==> src/rtl/pacman_pkg.sv <==
// Shared definitions for the Pac-Man game blocks: move directions,
// screen bounds and the ghost movement FSM state encoding.
package pacman_pkg;

    localparam logic [1:0] DIR_UP    = 2'd0;
    localparam logic [1:0] DIR_DOWN  = 2'd1;
    localparam logic [1:0] DIR_LEFT  = 2'd2;
    localparam logic [1:0] DIR_RIGHT = 2'd3;

    localparam int SCREEN_W = 640;
    localparam int SCREEN_H = 480;

    typedef enum logic [2:0] {
        ST_IDLE,
        ST_PICK,
        ST_QUERY,
        ST_MOVE,
        ST_CHECK,
        ST_CAUGHT
    } ghost_state_t;

    // Up/down and left/right differ only in bit 0 of the encoding.
    function automatic logic [1:0] opposite_dir(input logic [1:0] dir);
        return dir ^ 2'b01;
    endfunction

endpackage

==> src/rtl/ghost_dir_pick.sv <==
// Combinational direction chooser: ranks the four moves from the ghost
// toward a target point. cands_o[1:0] is tried first, cands_o[7:6] last.
module ghost_dir_pick
    import pacman_pkg::*;
(
    input  logic [9:0] ghost_x_i,
    input  logic [8:0] ghost_y_i,
    input  logic [9:0] tgt_x_i,
    input  logic [9:0] tgt_y_i,
    output logic [7:0] cands_o
);

    logic signed [10:0] dx;
    logic signed [10:0] dy;
    logic [10:0]        adx;
    logic [10:0]        ady;
    logic [1:0]         toward_x;
    logic [1:0]         toward_y;
    logic [1:0]         c0;
    logic [1:0]         c1;

    // Larger distance picks the primary axis; a zero offset counts as "toward positive".
    always_comb begin
        dx       = $signed({1'b0, tgt_x_i}) - $signed({1'b0, ghost_x_i});
        dy       = $signed({1'b0, tgt_y_i}) - $signed({2'b00, ghost_y_i});
        adx      = dx[10] ? $unsigned(-dx) : $unsigned(dx);
        ady      = dy[10] ? $unsigned(-dy) : $unsigned(dy);
        toward_x = dx[10] ? DIR_LEFT : DIR_RIGHT;
        toward_y = dy[10] ? DIR_UP   : DIR_DOWN;
        if (adx >= ady) begin
            c0 = toward_x;
            c1 = toward_y;
        end else begin
            c0 = toward_y;
            c1 = toward_x;
        end
        cands_o = {opposite_dir(c0), opposite_dir(c1), c1, c0};
    end

endmodule

==> src/rtl/ghost_chaser.sv <==
// Ghost movement controller. Every STEP_DIV cycles it ranks four moves
// toward Pac-Man, asks the maze about each in turn over a valid/ready
// wall-query port, takes the first free one and checks for a catch.
// Optional build macro GHOST_SCATTER_EN: alternates 64 chase steps with
// 16 scatter steps aimed at the top-right corner.
module ghost_chaser
    import pacman_pkg::*;
#(
    parameter int STEP_DIV   = 500000,
    parameter int START_X    = 200,
    parameter int START_Y    = 146,
    parameter int X_MAX      = 639,
    parameter int Y_MAX      = 479,
    parameter int CATCH_DIST = 8
) (
    input  logic       clk,
    input  logic       clrn,
    input  logic       en,
    input  logic [9:0] pac_x,
    input  logic [9:0] pac_y,
    output logic       wall_valid,
    output logic [9:0] wall_x,
    output logic [8:0] wall_y,
    input  logic       wall_ready,
    input  logic       wall_blocked,
    output logic [9:0] ghost_x,
    output logic [8:0] ghost_y,
    output logic [1:0] ghost_dir,
    output logic       caught
);

    localparam int              CNT_W    = (STEP_DIV > 1) ? $clog2(STEP_DIV) : 1;
    localparam logic [CNT_W-1:0] CNT_LAST = CNT_W'(STEP_DIV - 1);

    ghost_state_t     state_q;
    logic [CNT_W-1:0] step_cnt_q;
    logic [7:0]       cands_q;
    logic [1:0]       idx_q;
    logic [9:0]       ghost_x_q;
    logic [8:0]       ghost_y_q;
    logic [1:0]       dir_q;
    logic             caught_q;
    logic             wall_valid_q;
    logic [9:0]       wall_x_q;
    logic [8:0]       wall_y_q;
    logic             pend_q;
    logic             pend_blk_q;

    logic             step_pulse;
    logic             scatter;
    logic [9:0]       pick_tx;
    logic [9:0]       pick_ty;
    logic [7:0]       pick_cands;
    logic [1:0]       cur_dir;
    logic [9:0]       tgt_x_d;
    logic [8:0]       tgt_y_d;
    logic             tgt_oob;
    logic             q_resolve;
    logic             q_blk;
    logic signed [10:0] cdx;
    logic signed [10:0] cdy;
    logic [10:0]      acdx;
    logic [10:0]      acdy;
    logic             near;

    assign step_pulse = en && (state_q == ST_IDLE) && (step_cnt_q == CNT_LAST);

`ifdef GHOST_SCATTER_EN
    logic [6:0] mode_cnt_q;

    // Step-mode counter: 0..63 chase, 64..79 scatter; advances as each PICK completes.
    always_ff @(posedge clk or negedge clrn) begin
        if (!clrn) begin
            mode_cnt_q <= 7'd0;
        end else if (en && state_q == ST_PICK) begin
            mode_cnt_q <= (mode_cnt_q == 7'd79) ? 7'd0 : mode_cnt_q + 7'd1;
        end
    end

    assign scatter = (mode_cnt_q >= 7'd64);
`else
    assign scatter = 1'b0;
`endif

    assign pick_tx = scatter ? 10'(X_MAX) : pac_x;
    assign pick_ty = scatter ? 10'd0      : pac_y;

    ghost_dir_pick u_pick (
        .ghost_x_i (ghost_x_q),
        .ghost_y_i (ghost_y_q),
        .tgt_x_i   (pick_tx),
        .tgt_y_i   (pick_ty),
        .cands_o   (pick_cands)
    );

    // Candidate under test and the pixel one step away in that direction.
    always_comb begin
        case (idx_q)
            2'd0:    cur_dir = cands_q[1:0];
            2'd1:    cur_dir = cands_q[3:2];
            2'd2:    cur_dir = cands_q[5:4];
            default: cur_dir = cands_q[7:6];
        endcase
        tgt_x_d = ghost_x_q;
        tgt_y_d = ghost_y_q;
        tgt_oob = 1'b0;
        case (cur_dir)
            DIR_UP: begin
                if (ghost_y_q == 9'd0) tgt_oob = 1'b1;
                else                   tgt_y_d = ghost_y_q - 9'd1;
            end
            DIR_DOWN: begin
                if (ghost_y_q == 9'(Y_MAX)) tgt_oob = 1'b1;
                else                        tgt_y_d = ghost_y_q + 9'd1;
            end
            DIR_LEFT: begin
                if (ghost_x_q == 10'd0) tgt_oob = 1'b1;
                else                    tgt_x_d = ghost_x_q - 10'd1;
            end
            default: begin
                if (ghost_x_q == 10'(X_MAX)) tgt_oob = 1'b1;
                else                         tgt_x_d = ghost_x_q + 10'd1;
            end
        endcase
    end

    // A query resolves from a result latched while frozen, a live handshake, or an off-screen target.
    always_comb begin
        q_resolve = pend_q || (wall_valid_q && wall_ready) || (!wall_valid_q && tgt_oob);
        if (pend_q)            q_blk = pend_blk_q;
        else if (wall_valid_q) q_blk = wall_blocked;
        else                   q_blk = 1'b1;
    end

    // Catch window around Pac-Man, evaluated on the freshly moved position.
    always_comb begin
        cdx  = $signed({1'b0, pac_x}) - $signed({1'b0, ghost_x_q});
        cdy  = $signed({1'b0, pac_y}) - $signed({2'b00, ghost_y_q});
        acdx = cdx[10] ? $unsigned(-cdx) : $unsigned(cdx);
        acdy = cdy[10] ? $unsigned(-cdy) : $unsigned(cdy);
        near = (acdx <= 11'(CATCH_DIST)) && (acdy <= 11'(CATCH_DIST));
    end

    // Movement FSM with step counter, wall-query handshake and registered outputs.
    always_ff @(posedge clk or negedge clrn) begin
        if (!clrn) begin
            state_q      <= ST_IDLE;
            step_cnt_q   <= '0;
            cands_q      <= 8'd0;
            idx_q        <= 2'd0;
            ghost_x_q    <= 10'(START_X);
            ghost_y_q    <= 9'(START_Y);
            dir_q        <= DIR_RIGHT;
            caught_q     <= 1'b0;
            wall_valid_q <= 1'b0;
            wall_x_q     <= 10'd0;
            wall_y_q     <= 9'd0;
            pend_q       <= 1'b0;
            pend_blk_q   <= 1'b0;
        end else if (en) begin
            case (state_q)
                ST_IDLE: begin
                    if (step_pulse) begin
                        step_cnt_q <= '0;
                        state_q    <= ST_PICK;
                    end else begin
                        step_cnt_q <= step_cnt_q + 1'b1;
                    end
                end
                ST_PICK: begin
                    cands_q <= pick_cands;
                    idx_q   <= 2'd0;
                    state_q <= ST_QUERY;
                end
                ST_QUERY: begin
                    if (q_resolve) begin
                        pend_q       <= 1'b0;
                        wall_valid_q <= 1'b0;
                        if (!q_blk)             state_q <= ST_MOVE;
                        else if (idx_q == 2'd3) state_q <= ST_IDLE;
                        else                    idx_q   <= idx_q + 2'd1;
                    end else if (!wall_valid_q) begin
                        wall_valid_q <= 1'b1;
                        wall_x_q     <= tgt_x_d;
                        wall_y_q     <= tgt_y_d;
                    end
                end
                ST_MOVE: begin
                    ghost_x_q <= tgt_x_d;
                    ghost_y_q <= tgt_y_d;
                    dir_q     <= cur_dir;
                    state_q   <= ST_CHECK;
                end
                ST_CHECK: begin
                    if (near) begin
                        caught_q <= 1'b1;
                        state_q  <= ST_CAUGHT;
                    end else begin
                        state_q  <= ST_IDLE;
                    end
                end
                default: begin
                    state_q <= ST_CAUGHT;
                end
            endcase
        end else if (wall_valid_q && wall_ready) begin
            // Frozen, but the maze took the query: keep its answer for when en returns.
            wall_valid_q <= 1'b0;
            pend_q       <= 1'b1;
            pend_blk_q   <= wall_blocked;
        end
    end

    assign wall_valid = wall_valid_q;
    assign wall_x     = wall_x_q;
    assign wall_y     = wall_y_q;
    assign ghost_x    = ghost_x_q;
    assign ghost_y    = ghost_y_q;
    assign ghost_dir  = dir_q;
    assign caught     = caught_q;

endmodule

==> config.mk <==
export PLATFORM = asap7
export DESIGN_NAME = ghost_chaser
export DESIGN_NICKNAME = d
export VERILOG_FILES = /design/src/rtl/pacman_pkg.sv /design/src/rtl/ghost_dir_pick.sv /design/src/rtl/ghost_chaser.sv
export SDC_FILE = /design/constraint.sdc
export NUM_CORES = 1
export LEC_CHECK = 0
export BUFFER_PORTS_ARGS = -buffer_cell BUFx2_ASAP7_75t_R
export CAP_MARGIN = 20
export CORE_ASPECT_RATIO = 1.4
export CORE_MARGIN = 0.75
export CORE_UTILIZATION = 55
export CORNER = BC
export CTS_CLUSTER_SIZE = 25
export DETAILED_ROUTE_END_ITERATION = 10
export GPL_TIMING_DRIVEN = 0
export MAX_ROUTING_LAYER = M5
export PLACE_DENSITY = 0.76
export SYNTH_ARGS = -nofsm -noshare
export SYNTH_HDL_FRONTEND = slang
export SYNTH_SLANG_ARGS = --single-unit
==> constraint.sdc <==
# times in ps, capacitances in fF
create_clock -name clk -period 430 [get_ports clk]
set_clock_uncertainty 20 [all_clocks]
set_input_delay 21.5 -clock clk [delete_from_list [all_inputs] [get_ports clk]]
set_output_delay 21.5 -clock clk [all_outputs]
set_load 10 [all_outputs]
==> results of run 1 <==
## area by class of cell
type	instances	area, um^2
Sequential cell	74	28.05
Clock buffer	12	1.502
Buffer	41	3.805
Multi-Input combinational cell	564	64.14
Fill cell	992	61.60
Tie cell	74	3.237
Clock inverter	4	0.5832
Timing Repair Buffer	97	7.815
Tap cell	116	3.383
Inverter	78	3.470
## through the flow
stage / worst slack, ps / std cells / util / TNS, ps / hold WS (ps)
2_1_floorplan: 2.495 / 831 / - / 0 / -24.29
3_3_place_gp: -13.62 / 1011 / 0.6225 / -38.76 / 14.20
3_5_place_dp: -16.72 / 1013 / 0.6261 / -51.57 / 12.35
4_1_cts: 1.775 / 1046 / 0.6456 / 0 / 0.3350
5_1_grt: 0.4416 / 1060 / 0.6531 / 0 / 0.6509
6_report: 9.282 / 1060 / 0.6531 / 0 / 1.503
## timing repair
item                                   4_1_cts  5_1_grt
pin swaps                                    1        8
resized for setup                            3        3
setup endpoints to repair                    5        4
endpoints found under the hold margin       75        0
hold buffers                                14        0
setup buffers                                3       14
## registers in the layout, summed over array words and instances (netlist names), 2 cells and up
| register | cells |
|---|---|
| wall_x | 10 |
| wall_y | 9 |
| idx_q | 2 |
| ghost_y | 9 |
| step_cnt_q | 19 |
| ghost_dir | 2 |
| cands_q | 6 |
| ghost_x | 10 |
| state_q | 3 |
## final timing paths
check / endpoint / slack (ps) / cells past startpoint
min in group clk: wall_valid$_DFFE_PN0P_ / 10 / 6
worst max-delay path: cands_q[2]$_DFFE_PN0P_ / 9 / 15
worst min register to register: caught$_DFFE_PN0P_ / 17 / 1
worst max register to register: cands_q[2]$_DFFE_PN0P_ / 9 / 15
max in group asynchronous: ghost_dir[0]$_DFFE_PN1P_ / 341 / 5
worst min-delay path: idx_q[1]$_DFFE_PN0P_ / 2 / 5
## synth_stat cells
master,number
AND2x2,47
AND3x1,24
AND4x1,14
AND4x2,3
AND5x1,2
AO211x2,9
AO21x1,57
AO221x1,9
AO221x2,1
AO22x1,6
AO31x2,2
AO32x1,5
AOI211x1,13
AOI21x1,17
AOI22x1,7
BUFx2,23
BUFx3,12
BUFx6f,6
DFFASRHQNx1,74
FAx1,2
INVx1,76
INVx2,2
MAJx2,6
NAND2x1,39
NAND3x1,5
NOR2x1,19
NOR3x1,5
OA211x2,25
OA21x2,56
OA222x2,3
OA22x2,5
OA31x2,1
OAI21x1,21
OAI22x1,2
OR2x2,29
OR3x1,31
OR4x1,21
OR5x1,9
TIEHIx1,1
XNOR2x2,40
XOR2x1,1
XOR2x2,28
## metal layers
| layer | wire length, um | up-vias |
|---|---|---|
| M7 | 0 | - |
| M6 | 0 | 0 |
| M5 | 60 | 0 |
| M4 | 125 | 65 |
| M3 | 1122 | 352 |
| M2 | 686 | 4237 |
| M1 | - | 2968 |
## cells by family after synthesis
group,count (synthesis),synth area share
xor gates and xnor gates,69,0.1116
and+or+nand+nor,248,0.2351
AOI/OAI and AO/OA,239,0.2873
buffers and inverters,119,0.07094
other,1,0.0004406
adders and majority gates,8,0.01204
DFF,74,0.2826
## worst max-delay path: cells and delay by family, from the launching register on
| family | cells | cell delay [ps] |
|---|---|---|
| compound gates | 6 | 136 |
| xor+xnor | 2 | 51 |
| fa+ha+maj | 1 | 22 |
| buf+inv | 2 | 34 |
| flops | 1 | 48 |
| simple gates | 4 | 100 |
## power by group through the flow
stage               logic, W  clock network [W]  registers, W
global placement    0.000338                  0      0.000203
detailed placement  0.000342                  0      0.000203
global route        0.000367           0.000203      0.000197
CTS                 0.000347           0.000196      0.000197
floorplan           0.000299                  0      0.000202
finish              0.000353           0.000193      0.000197
==> flow_summary.json, run 1 <==
{
  "cts_tree": "built",
  "clkPwrFrac": 0.260,
  "synth_largest_type_area_fraction": 0.2826,
  "clock_tree.root_cell": "BUFx4",
  "via_per_inst": 7.191,
  "synthTopCellsByArea": "DFFASRHQNx1 28%, XNOR2x2 6.5%, OA21x2 5.8%",
  "yosys_register_bits": 74,
  "synth_top_cell_by_area": "DFFASRHQNx1",
  "worst_ep_arrival_time_ps": 445,
  "num_antenna_cells": 0,
  "groute.layer.m4.usage": 0.01585,
  "globalRoutem2Util": 0.2240,
  "grt_use_m3": 0.2605,
  "grt-ovfl-total": 0,
  "cp_data_required_time_ps": 454,
  "worst_skew_pair.late_latency_ps": 49,
  "die_extent_in_y_um": 17.40,
  "sequentialPowerShare": 0.265,
  "row_count": 58,
  "worst_path_largest_cell_delay_ps": 48,
  "tritoncts_num_sinks": 74,
  "part_of_the_yosys_area_used_for_sequential_elements": 0.2826,
  "worst_slew_margin_rel": 0.7724,
  "route.antenna.remaining_nets": 0,
  "io_buffer_count": 64,
  "busiest_layer": "M3",
  "leading_cell_type_in_the_layout_fill_and_taps_excluded": "BUFx2",
  "grt_max_degree": 33,
  "fin_nets": 966,
  "synth.distinct_cells": 42,
  "post_route_cells_drive_above_1_share": 0.4364,
  "synth_area_um2": 99.28,
  "power.net_switching_w": 0.0002873,
  "crit-reg2reg-launch": "ghost_y[0]$_DFFE_PN0P_",
  "htree_num_levels": 3,
  "crit_path_frequent_cell": "OA211x2",
  "core_um2": 177.6,
  "via_count_of_the_first_global_routing_pass": 7021,
  "synthesis.yosys.warnings": 1,
  "hpwlAfterDp_um": 1565,
  "critPathSlowestCell": "DFFASRHQNx1",
  "die-width_um": 12.85,
  "p_leak_nw": 69.43,
  "fin_area_um2": 116.0,
  "final_hold_viol_count": 0,
  "synth_area_per_cell_um2": 0.1310,
  "final.period_utilization": 0.9784,
  "critPathMaxFanout": 6,
  "drtIter0Drc": 118,
  "setup.worst_path.start": "ghost_y[0]$_DFFE_PN0P_",
  "critical_path.startpoint_type": "register",
  "internal_portion_of_total_power_w": 0.0004558,
  "syn-instance-count": 758,
  "vdd.ir_drop.worst_mv": 1.859,
  "worst_setup_hold_path_clk_slew_ps": 20,
  "max_cap_violations": 0,
  "rsz_0062_raised_after_global_routing": "false",
  "tightestPinTransition_ps": 72.83,
  "worst-setup-path-type": "reg -> reg",
  "worstHoldPathType": "in -> async",
  "mostFrequentLayoutCells": "99 x BUFx2, 75 x INVx1, 74 x DFFASRHQNx1, 74 x TIEHIx1, 57 x AO21x1",
  "die_area_um2": 223.6,
  "grt_pass1_wl_um": 3193,
  "area_delta_synth_final_pct": 16.83,
  "cts_inserted_buffers": 9,
  "outcome": "complete, no violations",
  "route.vias.total": 7622,
  "post-layout-total-power_w": 0.0007432,
  "cellPowerDensity_nw_per_um2": 6408,
  "power.combinational.fraction": 0.475,
  "place_area_um2": 111.2,
  "setup_viol": 0,
  "max_freq_mhz": 2377,
  "routedWlPerCell_um": 1.882,
  "cts_max_path_buffers": 2,
  "p_sw_frac": 0.3865,
  "wl_um": 1995,
  "io_pins": 67,
  "finalWeightedCongestion": 0.6411,
  "grt.total_usage": 0.1440,
  "detail_route.drc_violations": 0,
  "finalMaxSlewViolations": 0,
  "end_kind": "register",
  "min_period_ps": 420.7,
  "initial_core_util": 0.5590,
  "detailedRoute.firstPassIterationCount": 4,
  "crit_path_cell_trace": "BUFx6f, OR2x2, FAx1, XNOR2x2, XNOR2x2, AND2x2, AND4x2, OA211x2, BUFx3, AO211x2, AO31x2, AOI211x1, OA211x2, OR4x1, OA211x2"
}
Power figures use the tool's default switching activity.
==> run 2, diff against run 1 <==
--- a/config.mk
+++ b/config.mk
@@ -8,7 +8,7 @@
 export BUFFER_PORTS_ARGS = -buffer_cell BUFx2_ASAP7_75t_R
 export CAP_MARGIN = 20
 export CORE_ASPECT_RATIO = 1.4
-export CORE_MARGIN = 0.75
+export CORE_MARGIN = 1
 export CORE_UTILIZATION = 55
 export CORNER = BC
 export CTS_CLUSTER_SIZE = 25
@@ -16,6 +16,7 @@
 export GPL_TIMING_DRIVEN = 0
 export MAX_ROUTING_LAYER = M5
 export PLACE_DENSITY = 0.76
+export RECOVER_POWER = 50
 export SYNTH_ARGS = -nofsm -noshare
 export SYNTH_HDL_FRONTEND = slang
 export SYNTH_SLANG_ARGS = --single-unit
==> flow_summary.json, run 2 (synthesis gave the netlist of run 1 again) <==
{
  "outcome": "complete, no violations",
  "die-width_um": 13.35,
  "leading_cell_type_in_the_layout_fill_and_taps_excluded": "BUFx2",
  "critPathSlowestCell": "DFFASRHQNx1",
  "finalMaxSlewViolations": 0,
  "num_antenna_cells": 0,
  "crit-reg2reg-launch": "ghost_x[0]$_DFFE_PN0P_",
  "core_um2": 176.7,
  "m2_length_um": 682,
  "die_extent_in_y_um": 17.90,
  "grt.total_usage": 0.1386,
  "via_count_of_the_first_global_routing_pass": 7249,
  "area_delta_synth_final_pct": 15.48,
  "r2r_slack_ps": 8,
  "m3_wirelength_um": 1179,
  "route.antenna.remaining_nets": 0,
  "reg2regPathDepth": 15,
  "worst_path_largest_cell_delay_ps": 48,
  "critical-path-top-delay-family": "simple AND/OR/NAND/NOR gates",
  "r2r_end": "cands_q[2]$_DFFE_PN0P_",
  "detailedRoute.firstPassIterationCount": 4,
  "worst_skew_pair.late_latency_ps": 49,
  "die_area_um2": 239.0,
  "drtIter0Drc": 128,
  "mostFrequentLayoutCells": "102 x BUFx2, 75 x INVx1, 74 x DFFASRHQNx1, 74 x TIEHIx1, 57 x AO21x1",
  "grt-ovfl-total": 0,
  "busiest_layer": "M3",
  "finalWeightedCongestion": 0.6343,
  "cp_data_required_time_ps": 454,
  "grt_use_m3": 0.2487,
  "largest-register": "step_cnt_q",
  "htree_num_levels": 3,
  "tritoncts_num_sinks": 74,
  "grt_pass1_wl_um": 3337,
  "max_cap_violations": 0,
  "fin_tns_setup_ps": 0,
  "min_period_ps": 422.0,
  "setup.worst_path.start": "ghost_x[0]$_DFFE_PN0P_",
  "globalRoutem2Util": 0.2102,
  "grt_max_degree": 33,
  "initial_core_util": 0.5617,
  "worstHoldPathType": "in -> async",
  "routedWlPerCell_um": 1.975,
  "crit_path_frequent_cell": "OA211x2",
  "clock_tree.root_cell": "BUFx4",
  "final.period_utilization": 0.9814,
  "final_hold_viol_count": 0,
  "worst_slew_margin_rel": 0.6312,
  "vdd.ir_drop.worst_mv": 3.407,
  "detail_route.drc_violations": 0,
  "wl_um": 2078,
  "via_per_inst": 7.270,
  "dp_slack_ps": -16.75,
  "fin_nets": 958,
  "end_kind": "register",
  "setup.worst_path.end": "cands_q[2]$_DFFE_PN0P_",
  "critical_path.startpoint_type": "register",
  "route.vias.total": 7648,
  "cp.depth": 15,
  "worst_ep_arrival_time_ps": 446,
  "cts_tree": "built",
  "filler_cell_count": 948,
  "wl_m4_um": 142,
  "post_route_cells_drive_above_1_share": 0.4316,
  "io_buffer_count": 64,
  "timing.final.ws_setup_ps": 7.984,
  "max_freq_mhz": 2370,
  "cellPowerDensity_nw_per_um2": 6496,
  "crit_path_cell_trace": "BUFx6f, NOR2x1, FAx1, MAJx2, OA211x2, OR4x1, AO211x2, OR5x1, BUFx3, AO211x2, AND4x2, AND2x2, OA211x2, OR4x1, OA211x2",
  "critPathMaxFanout": 7,
  "p_leak_nw": 68.51,
  "cts_max_path_buffers": 2,
  "worst-setup-path-type": "reg -> reg",
  "tightestPinTransition_ps": 118.0,
  "io_pins": 67,
  "worst_setup_hold_path_clk_slew_ps": 19,
  "setup_viol": 0,
  "groute.layer.m4.usage": 0.01835,
  "largest_reg_flops": 19,
  "rsz_0062_raised_after_global_routing": "false",
  "cts_inserted_buffers": 9,
  "worstPathBufferInverterCount": 2,
  "row_count": 58,
  "hpwlAfterDp_um": 1653
}
[run 2: changes by cell type in the layout (fill, tap and decap cells not counted), sizes merged]
cell	change
BUF	-6
CKINVDC	-1
INV	-1
[run 2: tightest hold or removal path: cells and delay by family]
| kind | cells | cell delay (ps) |
|---|---|---|
| buffers and inverters | 5 | 76 |
[run 2: area by class of cell]
| cell class | instances | area [um^2] | area share |
|---|---|---|---|
| Inverter | 78 | 3.470 | 0.03027 |
| Timing Repair Buffer | 89 | 6.619 | 0.05774 |
| Buffer | 41 | 3.805 | 0.03319 |
| Sequential cell | 74 | 28.05 | 0.2447 |
| Multi-Input combinational cell | 564 | 64.14 | 0.5595 |
| Clock inverter | 2 | 0.1895 | 0.001653 |
| Clock buffer | 14 | 1.750 | 0.01526 |
| Tap cell | 116 | 3.383 | 0.02951 |
| Tie cell | 74 | 3.237 | 0.02823 |
[run 2: worst min-delay path by stage]
stage | to | slack [ps] | cells past startpoint
floorplan | ghost_dir[0]$_DFFE_PN1P_ | -24 | 0
detailed placement | cands_q[4]$_DFFE_PN0P_ | 11 | 1
CTS | idx_q[0]$_DFFE_PN0P_ | 0.9 | 5
global placement | pend_q$_DFFE_PN0P_ | 14 | 2
global route | cands_q[4]$_DFFE_PN0P_ | 6 | 5
finish | cands_q[2]$_DFFE_PN0P_ | 7 | 5
[run 2: routing by layer]
| metal | vias to the layer above | share of wire |
|---|---|---|
| M7 | - | 0 |
| M6 | 0 | 0 |
| M5 | 0 | 0.036 |
| M4 | 68 | 0.068 |
| M3 | 392 | 0.57 |
| M2 | 4236 | 0.33 |
| M1 | 2952 | - |
[run 2: metrics by stage]
step	cell area, um^2	utilization	cells	hold WS, ps	total power (W)
2_1_floorplan	102.5	-	831	-24.29	0.0005013
5_1_grt	114.6	0.6487	1052	6.165	0.0007683
6_report	114.6	0.6487	1052	7.152	0.0007447
3_5_place_dp	111.2	0.6291	1013	11.34	0.0005471
4_1_cts	114.5	0.6478	1046	0.8933	0.0007459
3_3_place_gp	110.5	0.6255	1011	14.32	0.0005399
[run 2: report_power, final]
group,switching [W],internal (W)
sequential,0.00000746,0.000190
clock,0.0000939,0.000103
combinational,0.000182,0.000169
[run 2: what timing repair did]
action / in CTS / in global routing
hold buffers: 14 / 0
setup buffers: 3 / 6
pin swaps: 1 / 8
endpoints found under the hold margin: 75 / 0
setup endpoints to repair: 5 / 4
cloned: 0 / 0
gates resized for setup: 3 / 3
